===== config.mk =====
export PLATFORM = ihp-sg13g2
export DESIGN_NAME = div_sequencer
export DESIGN_NICKNAME = d
export VERILOG_FILES = /design/src/rtl/div_sequencer.sv
export SDC_FILE = /design/constraint.sdc
export NUM_CORES = 1
export LEC_CHECK = 0
export ABC_AREA = 1
export BUFFER_PORTS_ARGS = -buffer_cell sg13g2_buf_2
export CELL_PAD_IN_SITES_DETAIL_PLACEMENT = 1
export CELL_PAD_IN_SITES_GLOBAL_PLACEMENT = 2
export CORE_MARGIN = 25
export CORE_UTILIZATION = 25
export CTS_BUF_LIST = sg13g2_buf_16
export DETAILED_ROUTE_END_ITERATION = 10
export PLACE_DENSITY = 0.67
export SLEW_MARGIN = 25
export SYNTH_ARGS = -nofsm -noshare
export SYNTH_HDL_FRONTEND = slang
export SYNTH_SLANG_ARGS = --single-unit

===== constraint.sdc =====
create_clock -name clock -period 1.5 [get_ports clock]
set_input_delay 0.075 -clock clock [delete_from_list [all_inputs] [get_ports clock]]
set_output_delay 0.075 -clock clock [all_outputs]
set_load 0.02 [all_outputs]

===== src/rtl/div_sequencer.sv =====
// Restoring shift-subtract unsigned divider, one quotient bit per
// SHIFTING/SUBTRACTING pair, start/ready handshake.
module div_sequencer #(
  parameter int N = 4
) (
  input  logic         clock,
  input  logic         rst,
  input  logic         start,
  input  logic [N-1:0] dividend,
  input  logic [N-1:0] divisor,
  output logic [N-1:0] quotient,
  output logic [N-1:0] remainder,
  output logic         ready,
  output logic         busy,
  output logic         div_by_zero
);

  localparam int CW = $clog2(N + 1);

  typedef enum logic [1:0] {
    IDLE,
    SHIFTING,
    SUBTRACTING,
    STOPPED
  } state_t;

  state_t          r_state;
  state_t          w_next;
  logic [N:0]      r_a;
  logic [N-1:0]    r_q;
  logic [N-1:0]    r_m;
  logic [CW-1:0]   r_count;
  logic [N-1:0]    r_quot;
  logic [N-1:0]    r_rem;
  logic            r_dbz;
  logic [N:0]      w_diff;
  logic [CW-1:0]   w_cnt_dec;
  logic            w_fits;
  logic            w_zero;

  assign w_diff    = r_a - {1'b0, r_m};
  assign w_fits    = ~w_diff[N];
  assign w_cnt_dec = r_count - CW'(1);
  assign w_zero    = (divisor == '0);
  assign quotient  = r_quot;
  assign remainder = r_rem;

  always_ff @(posedge clock) begin
    if (rst) r_state <= IDLE;
    else     r_state <= w_next;
  end

  always_comb begin
    w_next      = IDLE;
    ready       = 1'b0;
    busy        = 1'b0;
    div_by_zero = 1'b0;
    case (r_state)
      IDLE: begin
        w_next = IDLE;
        if (start) w_next = w_zero ? STOPPED : SHIFTING;
      end
      SHIFTING: begin
        busy   = 1'b1;
        w_next = SUBTRACTING;
      end
      SUBTRACTING: begin
        busy   = 1'b1;
        w_next = (w_cnt_dec == '0) ? STOPPED : SHIFTING;
      end
      STOPPED: begin
        ready       = 1'b1;
        div_by_zero = r_dbz;
        w_next      = STOPPED;
        if (start) w_next = w_zero ? STOPPED : SHIFTING;
      end
      default: w_next = IDLE;
    endcase
  end

  always_ff @(posedge clock) begin
    if (rst) begin
      r_a     <= '0;
      r_q     <= '0;
      r_m     <= '0;
      r_count <= '0;
      r_quot  <= '0;
      r_rem   <= '0;
      r_dbz   <= 1'b0;
    end else begin
      case (r_state)
        IDLE, STOPPED: begin
          if (start) begin
            r_a     <= '0;
            r_q     <= dividend;
            r_m     <= divisor;
            r_count <= CW'(N);
            r_dbz   <= w_zero;
            // Divide by zero completes on the launch edge itself
            if (w_zero) begin
              r_quot <= '1;
              r_rem  <= dividend;
            end
          end
        end
        SHIFTING: begin
          {r_a, r_q} <= {r_a[N-1:0], r_q, 1'b0};
        end
        SUBTRACTING: begin
          if (w_fits) r_a <= w_diff;
          r_q[0]  <= w_fits;
          r_count <= w_cnt_dec;
          if (w_cnt_dec == '0) begin
            r_quot <= {r_q[N-1:1], w_fits};
            r_rem  <= w_fits ? w_diff[N-1:0] : r_a[N-1:0];
          end
        end
        default: ;
      endcase
    end
  end

endmodule

==> summary.txt, run 1 <==
Route
  – Routed via count: 1345
  – Residual DRC: 0
  – Final ANT Viol Nets: 0
  – First-pass DRT Iterations: 3
  – Drt via density: 5.037
  – First DRT Iteration DRCs: 54
  – Wire length per cell: 21.97 um
  – WL final: 5867 um

STA
  – FMAX: 0.7624 GHz
  – Fin Setup TNS: 0 ns
  – Crit path time final: 1.312 ns
  – Clk_skew: 0.001403 ns
  – Final setup fails: 0
  – Worst slew margin relative to its limit: 89.95%
  – Fin crit share: 87.44%
  – RSZ-0062 raised after global routing: false
  – Pins Over Slew Limit: 0
  – Hold Vio Cnt, Final: 0
  – Hold Slack: 0.1161 ns
  – Worst setup margin: 0.1883 ns
  – Max-fanout violation count: 0
  – Worst-Margin Slew: 0.2521 ns

Global route
  – Largest net degree at the start of global routing: 9
  – Total GRT Usage: 3.472%
  – Metal2 Track Usage GR: 9.300%
  – Initial antenna violation count: 0
  – Grt ovf: 0
  – Number of global-route vias before repair: 1502
  – GR peak layer: Metal2
  – First-pass GRT wire length: 9403 um
  – Routing usage on Metal3: 5.071%
  – Metal4 GRT Util: 0%

Floorplanning
  – DIE AREA: 24720 um2
  – Core Area: 10880 um2
  – Number of top-level pins: 22
  – Rows: 27
  – Die H: 157.2 um
  – Die Width: 157.2 um
  – Well-Tap Cells: 0
  – Initial Util: 26.43%

Worst setup path
  – Arr. time, crit path: 1.32 ns
  – Startpoint types: flop
  – Max FO, Critical Path: 8
  – R2R cell count: 10
  – Max stage delay on crit path: 0.21 ns
  – Most used cell, CP: a21oi_1
  – Kind of critical path: reg2reg
  – Worst setup EP type: flop
  – Slowest CP cell: dfrbpq_1
  – CP cell instances: inv_1 -> nor2_2 -> buf_1 -> inv_1 -> buf_1 -> a21oi_1 -> a21oi_1 -> nand2_1 -> o21ai_1 -> a21oi_1
  – Req. time, crit path: 1.51 ns

Finish
  – Final nets: 279
  – Ant diodes: 0
  – Most frequent cells in the layout: nand2_1 (29), dfrbpq_1 (27), tiehi (27), a21oi_1 (26), inv_1 (25)
  – Most common cell after layout, fill and taps aside: nand2_1
  – Layout cell share with drive strength beyond 1: 19.85%
  – Fill count: 824
  – P&R area growth vs syn: 23.30%

Logic synthesis
  – Synth top area share: 46.02%
  – Yosys top cell by area: dfrbpq_1
  – Compound-cell area share of the yosys netlist: 15.59%
  – Largest family of logic cells by synthesized area: simple AND/OR/NAND/NOR gates
  – Post-synthesis simple-gate area fraction: 28.98%
  – Post-Syn Area: 2874 um2
  – Area contributors post-synth: dfrbpq_1 (46%), a21oi_1 (8.2%), nand2_1 (7.3%)
  – XOR/XNOR Fraction of Synth Area: 1.515%
  – Top_reg_cell synth: dfrbpq_1
  – Ys Warns: 1
  – Seq cells post-synth: 27
  – Mux cell area share after synthesis: 0%
  – Cell count after synthesis: 205
  – Avg Cell Area, Syn: 14.02 um2
  – Seq/Total Area, Yosys: 46.02%
  – Unique cell type count in the Yosys netlist: 27

Clock network
  – Sink Count: 27
  – Root Buffer: buf_16
  – Post-cts sizing count: 0
  – Hold Buf Count CTS: 0
  – CTS Buf Count: 5
  – CTS H-tree lvls: 2
  – Clock Tree Buf Depth: 2
  – Clock latency on the worst-skew pair: 0.14 ns
  – Setup Buffers After CTS: 0
  – TritonCTS clock tree: built
  – Clock transition at path regs: 0.02 ns

Placement
  – Detailed placement HPWL: 4846 um
  – Placement Setup Slack: 0.1531 ns
  – Gpl congestion: 0.4734
  – # port buffers: 21

Pwr
  – Power Internal: 1.665 mW
  – NetSw: 0.4489 mW
  – Logic pwr share: 15.2%
  – Sw Ratio: 21.23%
  – PwrDens: 596.8 nW/um2
  – Worst vdd ir: 5.038 mV
  – PnR Total Power: 2.115 mW
  – Seq pwr share: 51.4%
  – Share of total power in the clock network: 33.4%
  – Leakage: 448.1 nW

Run
  – # Max-Cap Violations: 0

Run status
  – Status: complete, no violations

Worst hold path
  – Worst Hold Class: in2reg
  – Worst Hold Depth: 2
## final cells by class
class / instances / area [um2] / area share, %
clock buffer: 5 / 226.8 / 6.400
clock inverter: 1 / 5.443 / 0.1536
inverter: 29 / 174.2 / 4.916
multi-input combinational: 143 / 1325 / 37.38
sequential: 27 / 1323 / 37.33
tie: 27 / 196.0 / 5.530
timing repair buffer: 35 / 293.9 / 8.295
## kinds of logic after synthesis
family	Yosys count
simple gates	92
compound gates	48
buf+inv	34
flops	27
xor+xnor	3
other cells	1
## through the flow
step / cell area, um2 / std cells / utilization (%)
2_1_floorplan: 3063 / 231 / -
3_3_place_gp: 3309 / 261 / 30.43
3_5_place_dp: 3309 / 261 / 30.43
4_1_cts: 3542 / 267 / 32.57
5_1_grt: 3544 / 267 / 32.58
6_report: 3544 / 267 / 32.58
## metal layers
| layer | wire (um) | part of all wire (%) | vias to the layer above |
|---|---|---|---|
| Metal3 | 2235 | 38 | 2 |
| Metal2 | 3614 | 62 | 555 |
| Metal5 | 0 | 0 | - |
| Metal1 | - | - | 788 |
| Metal4 | 17 | 0.29 | 0 |
## final timing paths
check / start / to / slack, ns
max: r_state[1] / remainder[0] / 0.19
min: rst / r_dbz / 0.12
max reg2reg: r_state[1] / remainder[0] / 0.19
min reg2reg: quotient[2] / quotient[2] / 0.28
## power by group through the flow
stage	Sequential, mW	Combinational (mW)	Clock (mW)
5_1_grt	1.09	0.373	0.753
4_1_cts	1.09	0.328	0.728
3_3_place_gp	1.09	0.326	0
3_5_place_dp	1.10	0.327	0
2_1_floorplan	1.10	0.233	0
6_report	1.09	0.322	0.706
## critical path: cells and delay by family, from the launching register on
kind | cells | cell delay [ns]
compound gates | 4 | 0.33
buf+inv | 4 | 0.48
flops | 1 | 0.21
simple gates | 2 | 0.16
## synth_stat cells, types with 6 or more instances
cell type	n
a21oi_1	26
dfrbpq_1	27
inv_1	24
nand2_1	29
nand2_2	6
nand3_1	6
nor2_1	11
nor2_2	9
nor2b_1	15
o21ai_1	19
## state kept, by name, summed over array words and instances, names as in the netlist
signal     flops
quotient       4
r_a            5
r_count        3
r_dbz          1
r_m            4
r_q            4
r_state        2
remainder      4
Power figures use the tool's default switching activity.
==> inputs of run 2 (changes only) <==
Settings changed: REMOVE_ABC_BUFFERS set to 1.
==> run 2 against run 1 <==
Compared with the run above: fmax is 1.1% higher; sequential share of layout area hardly changed; cell area shrank 0.10%; clock-buffer cell count unchanged; setup slack improved by 0.014 ns; clock skew hardly changed; critical path depth up 1; via count up 4.1%; routed wire length increased by 4.7%.
==> summary.txt, run 2 (synthesis results as in run 1) <==
Route
  – First-pass DRT Iterations: 4 (was 3)
  – Metal4 WL: 14 um (was 17 um)
  – Drt via density: 5.263 (was 5.037)
  – First DRT Iteration DRCs: 57 (was 54)
  – Residual DRC: 0 (unchanged)
  – WL final: 6145 um (was 5867 um)
  – Routed via count: 1400 (was 1345)
  – Final ANT Viol Nets: 0 (unchanged)
  – Metal3 routed WL: 2698 um (was 2235 um)
  – Highest Signal Layer: Metal4 (unchanged)
  – Wire length per cell: 23.10 um (was 21.97 um)
  – Metal2 Wirelength: 3432 um (was 3614 um)

Global route
  – Largest net degree at the start of global routing: 9 (unchanged)
  – Number of global-route vias before repair: 1541 (was 1502)
  – Initial antenna violation count: 0 (unchanged)
  – First-pass GRT wire length: 9792 um (was 9403 um)
  – Grt ovf: 0 (unchanged)
  – Total GRT Usage: 3.623% (was 3.472%)

STA
  – Clk_skew: 0.001533 ns (was 0.001403 ns)
  – Final setup fails: 0 (unchanged)
  – Worst-Margin Slew: 0.2897 ns (was 0.2521 ns)
  – FMAX: 0.7705 GHz (was 0.7624 GHz)
  – Worst slew margin relative to its limit: 88.45% (was 89.95%)
  – Max-fanout violation count: 0 (unchanged)
  – RSZ-0062 raised after global routing: false (unchanged)
  – Fin crit share: 86.52% (was 87.44%)
  – Pins Over Slew Limit: 0 (unchanged)
  – Crit path time final: 1.298 ns (was 1.312 ns)
  – Fin Setup TNS: 0 ns (unchanged)
  – Hold Vio Cnt, Final: 0 (unchanged)

Worst setup path
  – Arr. time, crit path: 1.31 ns (was 1.32 ns)
  – Req. time, crit path: 1.51 ns (about the same)
  – Worst setup EP type: flop (unchanged)
  – Max FO, Critical Path: 8 (unchanged)
  – Kind of critical path: reg2reg (unchanged)
  – Startpoint types: flop (unchanged)

Clock network
  – Hold Buf Count CTS: 0 (unchanged)
  – Clock latency on the worst-skew pair: 0.14 ns (about the same)
  – Sink Count: 27 (unchanged)
  – TritonCTS clock tree: built (unchanged)
  – Clock Tree Buf Depth: 2 (unchanged)
  – Clock transition at path regs: 0.02 ns (about the same)
  – Setup Buffers After CTS: 0 (unchanged)
  – Post-cts sizing count: 0 (unchanged)
  – CTS Buf Count: 5 (unchanged)
  – Root Buffer: buf_16 (unchanged)
  – CTS H-tree lvls: 2 (unchanged)

Floorplanning
  – DIE AREA: 24720 um2 (unchanged)
  – Die Width: 157.2 um (unchanged)
  – Well-Tap Cells: 0 (unchanged)
  – Die H: 157.2 um (unchanged)
  – Initial Util: 26.43% (unchanged)
  – Rows: 27 (unchanged)
  – Core Area: 10880 um2 (unchanged)
  – Number of top-level pins: 22 (unchanged)

Finish
  – Most frequent cells in the layout: nand2_1 (29), dfrbpq_1 (27), tiehi (27), a21oi_1 (26), inv_1 (25) (unchanged)
  – Final nets: 278 (was 279)
  – Max reg flops: 5 (unchanged)
  – FF/Latch Area: 1323 um2 (unchanged)
  – Layout cell share with drive strength beyond 1: 20.68% (was 19.85%)
  – Ant diodes: 0 (unchanged)
  – P&R area growth vs syn: 23.17% (was 23.30%)
  – Largest reg by FF count: r_a (unchanged)
  – Footprint of the multi-input gates: 1325 um2 (unchanged)
  – Fill count: 822 (was 824)
  – Most common cell after layout, fill and taps aside: nand2_1 (unchanged)

Pwr
  – PnR Total Power: 2.121 mW (was 2.115 mW)
  – Leakage: 447.4 nW (was 448.1 nW)
  – PwrDens: 599.1 nW/um2 (was 596.8 nW/um2)
  – Worst vdd ir: 3.219 mV (was 5.038 mV)

Placement
  – Detailed placement HPWL: 5132 um (was 4846 um)
  – # port buffers: 21 (unchanged)
  – Gpl congestion: 0.4790 (was 0.4734)

Worst hold path
  – Worst Hold Class: in2reg (unchanged)

Run
  – # Max-Cap Violations: 0 (unchanged)

Run status
  – Status: complete, no violations (unchanged)
[run 2: cell type report]
cell class                 instances  share of cell area, %
inverter                          29                  4.921
multi-input combinational        143                  37.42
clock buffer                       5                  6.407
timing repair buffer              34                  8.201
clock inverter                     1                 0.1538
sequential                        27                  37.37
tie                               27                  5.536
[run 2: where the power goes]
group          internal, mW  total, mW  switching (mW)
Clock                 0.488      0.700           0.212
Combinational         0.123      0.332           0.209
Sequential             1.06       1.09          0.0310
[run 2: metrics by stage]
step / instances / util (%) / cell area [um2] / worst slack, ns / hold slack, ns
global route: 266 / 32.55 / 3540 / 0.01059 / 0.1218
CTS: 266 / 32.52 / 3536 / 0.1013 / 0.1121
finish: 266 / 32.55 / 3540 / 0.2022 / 0.1174
detailed placement: 260 / 30.38 / 3304 / 0.1130 / 0.2661
floorplan: 226 / - / 3017 / 0.05737 / 0.1249
global placement: 260 / 30.38 / 3304 / 0.1283 / 0.2647
[run 2: per-layer routing]
layer / vias to the layer above / GRT usage, %
Metal1: 785 / -
Metal3: 6 / 5.863
Metal5: - / 0
Metal2: 609 / 8.963
Metal4: 0 / 0
[run 2: worst max-delay path, stage by stage (launching register included)]
cell and delay, ns:
dfrbpq_1 0.22, inv_1 0.06, nor2_2 0.14, nor2_1 0.06, inv_1 0.08, nor2_2 0.06
nand2_1 0.06, nand2_1 0.10, buf_2 0.13, buf_2 0.11, o21ai_1 0.09, a21oi_1 0.05
[run 2: path summary, 6_finish.rpt]
path | start | endpoint | cells past startpoint | slack, ns
worst min-delay path | rst | r_dbz | 2 | 0.12
worst max register to register | r_state[1] | remainder[0] | 11 | 0.20
worst max-delay path | r_state[1] | remainder[0] | 11 | 0.20
worst min register to register | quotient[3] | quotient[3] | 2 | 0.29
==> inputs of run 3 (changes only) <==
Settings changed: ABC_AREA 1 to 0, PLACE_DENSITY 0.67 to 0.66.
==> run 3 against run 2 <==
Compared with the run above: setup slack worse by 0.11 ns; area after synthesis rose by 12%; critical path depth decreased by 4; clock skew rose by 0.00054 ns; sequential cell count unchanged; first-iteration DRC count rose by 5.3%; utilization fell by 0.85 points; hold slack got worse by 0.037 ns; via count increased by 20%; fmax fell by 7.7%; critical path type unchanged; critical endpoint is now remainder[1]; largest cell class unchanged.
==> summary.txt, run 3 <==
Worst setup path
  – Worst setup EP type: flop (unchanged)
  – Reg2reg start: r_a[2] (was r_state[1])
  – Critical Path Source: r_a[2] (was r_state[1])
  – Slowest CP cell: a221oi_1 (was dfrbpq_1)
  – Most used cell, CP: a221oi_1
  – R2R cell count: 7 (was 11)
  – Flop-to-flop setup slack: 0.09 ns (was 0.20 ns)
  – Startpoint types: flop (unchanged)
  – CP cell instances: nor2b_2 -> a221oi_1 -> a221oi_1 -> buf_1 -> mux2_2 -> xnor2_1 -> o21ai_1 (was inv_1 -> nor2_2 -> nor2_1 -> inv_1 -> nor2_2 -> nand2_1 -> nand2_1 -> buf_2 -> buf_2 -> o21ai_1 -> a21oi_1)
  – Worst Path Buf+Inv: 1 (was 4)
  – Kind of critical path: reg2reg (unchanged)
  – CP top delay family: compound AO/OA/AOI/OAI gates (was simple AND/OR/NAND/NOR gates)
  – Req. time, crit path: 1.51 ns (about the same)
  – Arr. time, crit path: 1.42 ns (was 1.31 ns)
  – Max FO, Critical Path: 7 (was 8)
  – Worst R2R End: remainder[1] (was remainder[0])
  – Max stage delay on crit path: 0.25 ns (was 0.22 ns)

Pwr
  – PwrDens: 511.0 nW/um2 (was 599.1 nW/um2)
  – Worst vdd ir: 3.191 mV (was 3.219 mV)
  – PnR Total Power: 2.003 mW (was 2.121 mW)
  – Leakage: 515.5 nW (was 447.4 nW)

Clock network
  – Hold Buf Count CTS: 0 (unchanged)
  – TritonCTS clock tree: built (unchanged)
  – Clock Tree Buf Depth: 2 (unchanged)
  – Root Buffer: buf_16 (unchanged)
  – CTS Buf Count: 5 (unchanged)
  – Clock latency on the worst-skew pair: 0.14 ns (about the same)
  – Setup Buffers After CTS: 0 (unchanged)
  – Post-cts sizing count: 0 (unchanged)
  – Clock transition at path regs: 0.02 ns (about the same)
  – CTS H-tree lvls: 2 (unchanged)
  – Sink Count: 27 (unchanged)

Logic synthesis
  – Post-Syn Area: 3208 um2 (was 2874 um2)
  – Cell count after synthesis: 220 (was 205)
  – Avg Cell Area, Syn: 14.58 um2 (was 14.02 um2)
  – Ys Warns: 1 (unchanged)
  – Seq/Total Area, Yosys: 41.24% (was 46.02%)
  – Area contributors post-synth: dfrbpq_1 (41%), nor2_1 (6.3%), mux2_1 (5.7%) (was dfrbpq_1 (46%), a21oi_1 (8.2%), nand2_1 (7.3%))
  – Synth top area share: 41.24% (was 46.02%)
  – Count leader, synth: nor2_1 (was nand2_1)
  – Yosys top cell by area: dfrbpq_1 (unchanged)
  – Seq cells post-synth: 27 (unchanged)
  – Unique cell type count in the Yosys netlist: 30 (was 27)
  – Top_reg_cell synth: dfrbpq_1 (unchanged)
  – Post-synth top cells: nor2_1 (28), dfrbpq_1 (27), nand2_1 (18), a21oi_1 (17), nor3_1 (14) (was nand2_1 (29), dfrbpq_1 (27), a21oi_1 (26), inv_1 (24), o21ai_1 (19))

Finish
  – Fill count: 932 (was 822)
  – Max reg flops: 5 (unchanged)
  – P&R area growth vs syn: 22.17% (was 23.17%)
  – Final Util: 31.69% (was 32.55%)
  – Layout cell share with drive strength beyond 1: 12.20% (was 20.68%)
  – Ant diodes: 0 (unchanged)
  – Most common cell after layout, fill and taps aside: nor2_1 (was nand2_1)
  – Finished Layout Cells: 287 (was 266)
  – Largest reg by FF count: r_a (unchanged)
  – Most frequent cells in the layout: nor2_1 (28), dfrbpq_1 (27), tiehi (27), buf_2 (23), buf_1 (23) (was nand2_1 (29), dfrbpq_1 (27), tiehi (27), a21oi_1 (26), inv_1 (25))
  – Final instance area: 3919 um2 (was 3540 um2)
  – Final nets: 299 (was 278)

Global route
  – Routing usage on Metal3: 6.865% (was 5.863%)
  – GR peak layer: Metal2 (unchanged)
  – Number of global-route vias before repair: 1834 (was 1541)
  – Initial antenna violation count: 0 (unchanged)
  – Total GRT Usage: 4.129% (was 3.623%)
  – Grt ovf: 0 (unchanged)
  – Largest net degree at the start of global routing: 9 (unchanged)
  – Metal4 GRT Util: 0% (unchanged)
  – First-pass GRT wire length: 12170 um (was 9792 um)
  – Metal2 Track Usage GR: 9.990% (was 8.963%)

Route
  – Drt via density: 5.854 (was 5.263)
  – Wire length per cell: 27.04 um (was 23.10 um)
  – WL final: 7760 um (was 6145 um)
  – First DRT Iteration DRCs: 60 (was 57)
  – Residual DRC: 0 (unchanged)
  – Final ANT Viol Nets: 0 (unchanged)
  – Routed via count: 1680 (was 1400)
  – First-pass DRT Iterations: 4 (unchanged)

Floorplanning
  – Rows: 29 (was 27)
  – Initial Util: 25.94% (was 26.43%)
  – Die Width: 163.3 um (was 157.2 um)
  – DIE AREA: 26660 um2 (was 24720 um2)
  – Number of top-level pins: 22 (unchanged)
  – Die H: 163.3 um (was 157.2 um)
  – Well-Tap Cells: 0 (unchanged)
  – Core Area: 12370 um2 (was 10880 um2)

Worst hold path
  – Worst Hold Depth: 2 (unchanged)
  – Worst Hold Class: in2reg (unchanged)
  – End of the worst hold path: r_count[1] (was r_dbz)
  – HP Start: rst (unchanged)

STA
  – Max-fanout violation count: 0 (unchanged)
  – Hold Vio Cnt, Final: 0 (unchanged)
  – Worst-Margin Slew: 0.2774 ns (was 0.2897 ns)
  – Worst slew margin relative to its limit: 88.94% (was 88.45%)
  – Fin Setup TNS: 0 ns (unchanged)
  – Fin crit share: 93.78% (was 86.52%)
  – Clk_skew: 0.002072 ns (was 0.001533 ns)
  – Final setup fails: 0 (unchanged)
  – RSZ-0062 raised after global routing: false (unchanged)
  – Crit path time final: 1.407 ns (was 1.298 ns)
  – FMAX: 0.7109 GHz (was 0.7705 GHz)
  – Pins Over Slew Limit: 0 (unchanged)

Placement
  – Gpl congestion: 0.4916 (was 0.4790)
  – Detailed placement HPWL: 6279 um (was 5132 um)
  – Post-Place Cells: 281 (was 260)
  – DP Area: 3687 um2 (was 3304 um2)
  – # port buffers: 21 (unchanged)

Run
  – # Max-Cap Violations: 0 (unchanged)

Run status
  – Status: complete, no violations (unchanged)
-- run 3: cell count changes after synthesis, moves of 7 or more --
cell     before  now
nor2_1       11   28
nor2b_1      15    7
nor3_1        4   14
and2_1        1   10
inv_1        24    9
mux2_1        0   10
a21oi_1      26   17
nand2_1      29   18
a22oi_1       1    8
nor2_2        9    0
-- run 3: area by class of cell --
class	count	area, um2	area share [%]
Multi-Input combinational cell	171	1725	44.03
Sequential cell	27	1323	33.75
Timing Repair Buffer	46	375.6	9.583
Clock buffer	5	226.8	5.787
Tie cell	27	196.0	5.000
Inverter	10	67.13	1.713
Clock inverter	1	5.443	0.1389
-- run 3: routing by layer --
| metal | routed length [um] | up-vias | share of wire (%) |
|---|---|---|---|
| Metal2 | 4204 | 770 | 54 |
| Metal3 | 3523 | 13 | 45 |
| Metal5 | 0 | - | 0 |
| Metal1 | - | 897 | - |
| Metal4 | 32 | 0 | 0.41 |
-- run 3: worst max path at each step --
| stage | slack [ns] | cells after the start | end |
|---|---|---|---|
| after detailed placement | 0.12 | 7 | remainder[1] |
| after CTS | 0.1 | 7 | remainder[1] |
| final | 0.09 | 7 | remainder[1] |
| after global placement | 0.13 | 7 | remainder[0] |
| after global routing | 0.005 | 7 | remainder[0] |
| after floorplan | 0.06 | 6 | r_a[0] |
-- run 3: logic make-up (layout without fill, tap and decap cells) --
group,Yosys count,count (layout),share of synthesized area (%)
simple gates,103,103,27.83
compound gates,50,50,16.34
flops,27,27,41.24
buf+inv,21,62,4.752
mux,12,12,6.901
xor+xnor,6,6,2.715
other cells,1,27,0.2263
-- run 3: metrics by stage --
step | hold slack (ns) | worst slack, ns
finish | 0.08010 | 0.09329
global route | 0.07967 | 0.004667
CTS | 0.07324 | 0.09694
detailed placement | 0.2273 | 0.1161
global placement | 0.2312 | 0.1284
floorplan | 0.1277 | 0.05874
-- run 3: worst reg2reg max path, delay by kind of cell (launching register included) --
kind,cells,stage delay (ns)
mux,1,0.19
simple gates,1,0.19
buf+inv,1,0.15
flops,1,0.23
xor+xnor,1,0.10
compound gates,3,0.42
-- run 3: where the power goes --
group	switching (mW)	internal [mW]	total, mW
logic	0.136	0.104	0.240
registers	0.0260	1.02	1.05
clock network	0.226	0.488	0.714
total	0.388	1.61	2.00
